==> src/rtl/trap_ctrl.sv <==
// rtl/trap_ctrl.sv - machine-mode trap/mret sequencer with redirect and flush window
module trap_ctrl #(
    parameter int FLUSH_CYCLES = 2
) (
    input  logic        clk_i,
    input  logic        rstn_i,
    input  logic        stallM_i,
    input  logic        instr_validM_i,
    input  logic [31:0] pcM_i,
    input  logic        exc_validM_i,
    input  logic [4:0]  exc_causeM_i,
    input  logic        mretM_i,
    input  logic [2:0]  irq_pending_i,
    input  logic        mstatus_mie_i,
    input  logic [1:0]  priv_lvl_i,
    input  logic [31:0] mtvec_i,
    input  logic [31:0] mepc_i,
    output logic        is_trap_o,
    output logic [31:0] mcause_o,
    output logic [31:0] exc_pc_o,
    output logic        csr_mret_o,
    output logic        redirect_valid_o,
    output logic [31:0] redirect_pc_o,
    output logic        flush_o,
    output logic        busy_o
);

    localparam int CW = $clog2(FLUSH_CYCLES + 1);

    typedef enum logic {
        IDLE,
        FLUSH
    } state_t;

    state_t        state;
    logic [CW-1:0] cnt;

    logic        irq_en;
    logic        irq_take;
    logic        accept;
    logic [4:0]  irq_code;
    logic [31:0] base;
    logic [31:0] irq_target;

    assign irq_en   = (priv_lvl_i != 2'b11) | mstatus_mie_i;
    assign irq_take = irq_en & (|irq_pending_i) & instr_validM_i;
    assign accept   = (state == IDLE) & ~stallM_i & instr_validM_i;
    assign base     = {mtvec_i[31:2], 2'b00};

    // Pick the highest-priority pending interrupt code and its handler address
    always_comb begin
        irq_code = 5'd0;
        if (irq_pending_i[2]) begin
            irq_code = 5'd11;
        end else if (irq_pending_i[0]) begin
            irq_code = 5'd3;
        end else if (irq_pending_i[1]) begin
            irq_code = 5'd7;
        end
        irq_target = base;
        if (mtvec_i[1:0] == 2'b01) begin
            irq_target = base + {25'd0, irq_code, 2'b00};
        end
    end

    // Event acceptance, strobe generation and the post-redirect flush countdown
    always_ff @(posedge clk_i or negedge rstn_i) begin
        if (!rstn_i) begin
            state            <= IDLE;
            cnt              <= '0;
            is_trap_o        <= 1'b0;
            mcause_o         <= 32'd0;
            exc_pc_o         <= 32'd0;
            csr_mret_o       <= 1'b0;
            redirect_valid_o <= 1'b0;
            redirect_pc_o    <= 32'd0;
            flush_o          <= 1'b0;
            busy_o           <= 1'b0;
        end else begin
            case (state)
                IDLE: begin
                    if (accept && (irq_take || exc_validM_i || mretM_i)) begin
                        state            <= FLUSH;
                        cnt              <= CW'(FLUSH_CYCLES);
                        redirect_valid_o <= 1'b1;
                        flush_o          <= 1'b1;
                        busy_o           <= 1'b1;
                        if (irq_take) begin
                            is_trap_o     <= 1'b1;
                            mcause_o      <= {1'b1, 26'd0, irq_code};
                            exc_pc_o      <= pcM_i;
                            redirect_pc_o <= irq_target;
                        end else if (exc_validM_i) begin
                            is_trap_o     <= 1'b1;
                            mcause_o      <= {1'b0, 26'd0, exc_causeM_i};
                            exc_pc_o      <= pcM_i;
                            redirect_pc_o <= base;
                        end else begin
                            csr_mret_o    <= 1'b1;
                            redirect_pc_o <= mepc_i;
                        end
                    end
                end
                FLUSH: begin
                    // The strobe cycle does not consume the countdown, so flush
                    // stays high for the strobe cycle plus FLUSH_CYCLES more.
                    is_trap_o        <= 1'b0;
                    csr_mret_o       <= 1'b0;
                    redirect_valid_o <= 1'b0;
                    if (!redirect_valid_o) begin
                        if (cnt == CW'(1)) begin
                            state   <= IDLE;
                            cnt     <= '0;
                            flush_o <= 1'b0;
                            busy_o  <= 1'b0;
                        end else begin
                            cnt <= cnt - CW'(1);
                        end
                    end
                end
                default: begin
                    state <= IDLE;
                end
            endcase
        end
    end

endmodule

==> config.mk <==
export PLATFORM = ihp-sg13g2
export DESIGN_NAME = trap_ctrl
export DESIGN_NICKNAME = d
export VERILOG_FILES = /design/src/rtl/trap_ctrl.sv
export SDC_FILE = /design/constraint.sdc
export NUM_CORES = 1
export LEC_CHECK = 0
export BUFFER_PORTS_ARGS = -buffer_cell sg13g2_buf_1
export CAP_MARGIN = 5
export CORE_ASPECT_RATIO = 1.75
export CORE_MARGIN = 20
export CORE_UTILIZATION = 42
export DETAILED_ROUTE_END_ITERATION = 8
export PLACE_DENSITY_LB_ADDON = 0.08
export SLEW_MARGIN = 20
export SYNTH_ARGS = -nofsm -noshare
export SYNTH_HDL_FRONTEND = slang
export SYNTH_SLANG_ARGS = --single-unit
export TNS_END_PERCENT = 1
==> constraint.sdc <==
create_clock -name clk_i -period 2.08 [get_ports clk_i]
set_clock_uncertainty 0.2 [all_clocks]
set_input_delay 0.416 -clock clk_i [delete_from_list [all_inputs] [get_ports clk_i]]
set_output_delay 0.416 -clock clk_i [all_outputs]
set_load 0.005 [all_outputs]
==> results.md <==
* Lkg Pwr at about 0.67 uW
* # Taps at 0
* Via count at 4,892
* Worst path slowest cell: a221oi_1
* Cts bufs inserted at 17
* Seq/Total Area, Yosys at 41.4%
* Synth warn at 1
* RR Endpoint: redirect_pc_o[3]
* IO Pins at 214
* XOR/XNOR share of the synthesized area at 1.11%
* Share of cells above drive strength 1 at 5.74%
* Status: finished with violations
* Failing checks: max-fanout violations
* Avg Inst Size Synth at between 15 and 20 um2
* Port Buffers at 187
* Syn Std Cell Area at 9120 um2
* Grt ovf at 0
* Max-cap viol count at 0
* Mapped Cells at 565
* CP max stage delay at 0.28 ns
* Worst-path fanout max at 8
* Final TNS setup at 0 ns
* Worst hold start: mcause_o[4]
* Slew @ Worst Pin at 0.419 ns
* R2r setup slk at ~0.5 ns
* Final Hold Viols at 0
* Relative slew margins at 83.3%
* Root buffer cell: buf_8
* Final cell count without fillers at ~800
* Antenna violations before repair at 0
* Worst Setup Start Kind: primary input
* Post-DP HPWL at 20.9 mm
* DRC Markers at 0
* FF+latch count, synth at 77
* Clk sinks at 77
* Mean number of vias per cell at just over 6
* Simple-gate share of the synthesized area at 24.5%
* Kind of critical path: primary input to flip-flop
* Worst r2r path cells at 6
* Detailed Route WL at around 25 mm
* Crit path capture type: flip-flop
* Core Util, Final at 53.3%
* F_max at 594 MHz
* Initial DRC count at ~270
* Pre-CTS setup slack at 0.105 ns
* Hold EP: mcause_o[4]
* Number of distinct library cells after synthesis at 39
* Post-CTS setup repair buffer count at 0
* Post-route ant nets at 0
* Cell row count at 50
* Post_cts resized at 0
* Nets@finish at 913
* Longest Clk Path Bufs at 2
* Setup WS post-layout at about 0.40 ns
* Pin count of the biggest net entering global routing at 17
* 1st-pass router iterations at 4
* First-pass GRT wire length at 37.7 mm
* Die W at 151 um
* GRT Util Overall at under 10%
* # hold bufs at CTS at 0
* Starting Density at between 40% and 50%
* RSZ-0062 raised after global routing: no
* Critical path arrival at 1.66 ns
* Multiplexer area fraction after synthesis at around 9.8%
* CP Cell Sequence: buf_1, or2_1, a221oi_1, nor3_2, buf_2, buf_1, a221oi_1, nand3b_1
* Reg2reg start: state
* Placed insts at 781
* Fillers at 1,229
* Max-fanout violation count at 1
* H-tree depth at 4
* CP Data Required Time at 2.05 ns
* Worst-skew pair later-pin latency at ~0.30 ns
* Die Ht at roughly 230 um
* Pwr dens at 557 nW/um2
* Minimum clock period at 1.68 ns
* Clk slew on worst S/H paths at 0.03 ns
* Worst hold path stage count at 2
* Total core area at ~21,000 um2
* Gpl congestion at 0.632
* Die footprint at 35,600 um2
* Final Max Slew Viols at 0
* Antenna Cells at 0
* Largest family of logic cells by synthesized area: simple AND/OR/NAND/NOR gates
* Vias in the first global route at 5,129
* Total power at 6210 uW
* DR WL/cell at 31.2 um
* Max IR drop VDD at 9.73 mV
* Setup violators final at 0
* Final worst-path cycle share at 81.0%
* Area grow syn2layout at 22.4%
* Worst hold-check path type: flip-flop to flip-flop
* CTS tree: built
* Post-synthesis compound-gate area fraction at 11.1%
how the worst max path moves through the flow:
stage | from | to | cells past startpoint
3_3_place_gp | mtvec_i[2] | redirect_pc_o[21] | 7
4_1_cts | mtvec_i[14] | redirect_pc_o[31] | 7
5_1_grt | mtvec_i[2] | redirect_pc_o[27] | 8
2_1_floorplan | mtvec_i[2] | redirect_pc_o[25] | 10
6_report | mtvec_i[2] | redirect_pc_o[27] | 8
3_5_place_dp | mtvec_i[14] | redirect_pc_o[20] | 8
area by class of cell:
type | count | area (um2) | area share (%)
inverters | 30 | 165 | 1.48
clock inverters | 3 | 16.3 | 0.146
clock buffers | 17 | 749 | 6.71
multi-input cells | 376 | 4230 | 37.9
tie cells | 26 | 189 | 1.69
repair buffers | 272 | 2040 | 18.3
flip-flops and latches | 77 | 3770 | 33.8
logic make-up after synthesis:
| logic type | count (synthesis) |
|---|---|
| mux | 49 |
| compound gates | 95 |
| buf+inv | 111 |
| other cells | 1 |
| flops | 77 |
| simple gates | 225 |
| xor+xnor | 7 |
routing by layer:
| metal | wire length [um] | vias to the layer above | GRT usage, % |
|---|---|---|---|
| Metal5 | 1 | - | 0 |
| Metal2 | 11900 | 2287 | 23.0 |
| Metal3 | 12400 | 126 | 16.2 |
| Metal4 | 761 | 2 | 0.234 |
| Metal1 | - | 2477 | - |
cells in the mapped netlist (all sizes together):
master / instances / area share (%)
nor4: 14 / 2.0
xnor2: 4 / 0.64
or4: 7 / 1.1
and4: 20 / 3.2
o21ai: 29 / 2.9
and3: 7 / 0.97
xor2: 3 / 0.48
nor2: 30 / 2.5
or2: 6 / 0.60
nor3: 20 / 2.1
nand2b: 10 / 0.99
and2: 23 / 2.3
nand4: 12 / 1.4
or3: 5 / 0.70
tielo: 1 / 0.080
inv: 30 / 1.8
dfrbpq: 77 / 41
a21oi: 28 / 2.8
mux2: 49 / 9.8
a221oi: 15 / 2.4
nand3: 23 / 2.3
nand3b: 5 / 0.70
buf: 81 / 10
nor2b: 6 / 0.60
a21o: 10 / 1.4
nand2: 37 / 3.0
a22oi: 13 / 1.5
state kept, by name, indices dropped and copies added (netlist names):
signal	count
redirect_pc_o	32
is_trap_o	1
redirect_valid_o	1
busy_o	1
csr_mret_o	1
exc_pc_o	32
state	1
cnt	2
mcause_o	6
critical path, delay by kind of cell:
family                 cells  cell delay, ns
and+or+nand+nor            3            0.38
AOI/OAI and AO/OA          2            0.45
buffers and inverters      3            0.40
per-stage QoR:
stage                     cell area (um2)  hold WS, ns
after detailed placement            10400       0.0795
final                               11200       0.0835
after CTS                           11200       0.0644
after global routing                11200       0.0526
after floorplan                      9300       0.0696
after global placement              10400       0.0730
cells in the final DEF, fill, tap and decap left out, types with 23 or more instances in the layout:
master    count
nor2_1       28
a21oi_1      27
buf_1       255
and2_1       23
inv_1        32
o21ai_1      29
nand2_1      36
nand3_1      23
tielo        26
mux2_1       48
dfrbpq_1     77
report_power, final:
part	internal, uW	switching (uW)	total [uW]
Clock	1150	508	1660
Sequential	2950	219	3170
Combinational	699	680	1380
Total	4810	1410	6210
No activity file was read; power rests on OpenSTA's default activity.
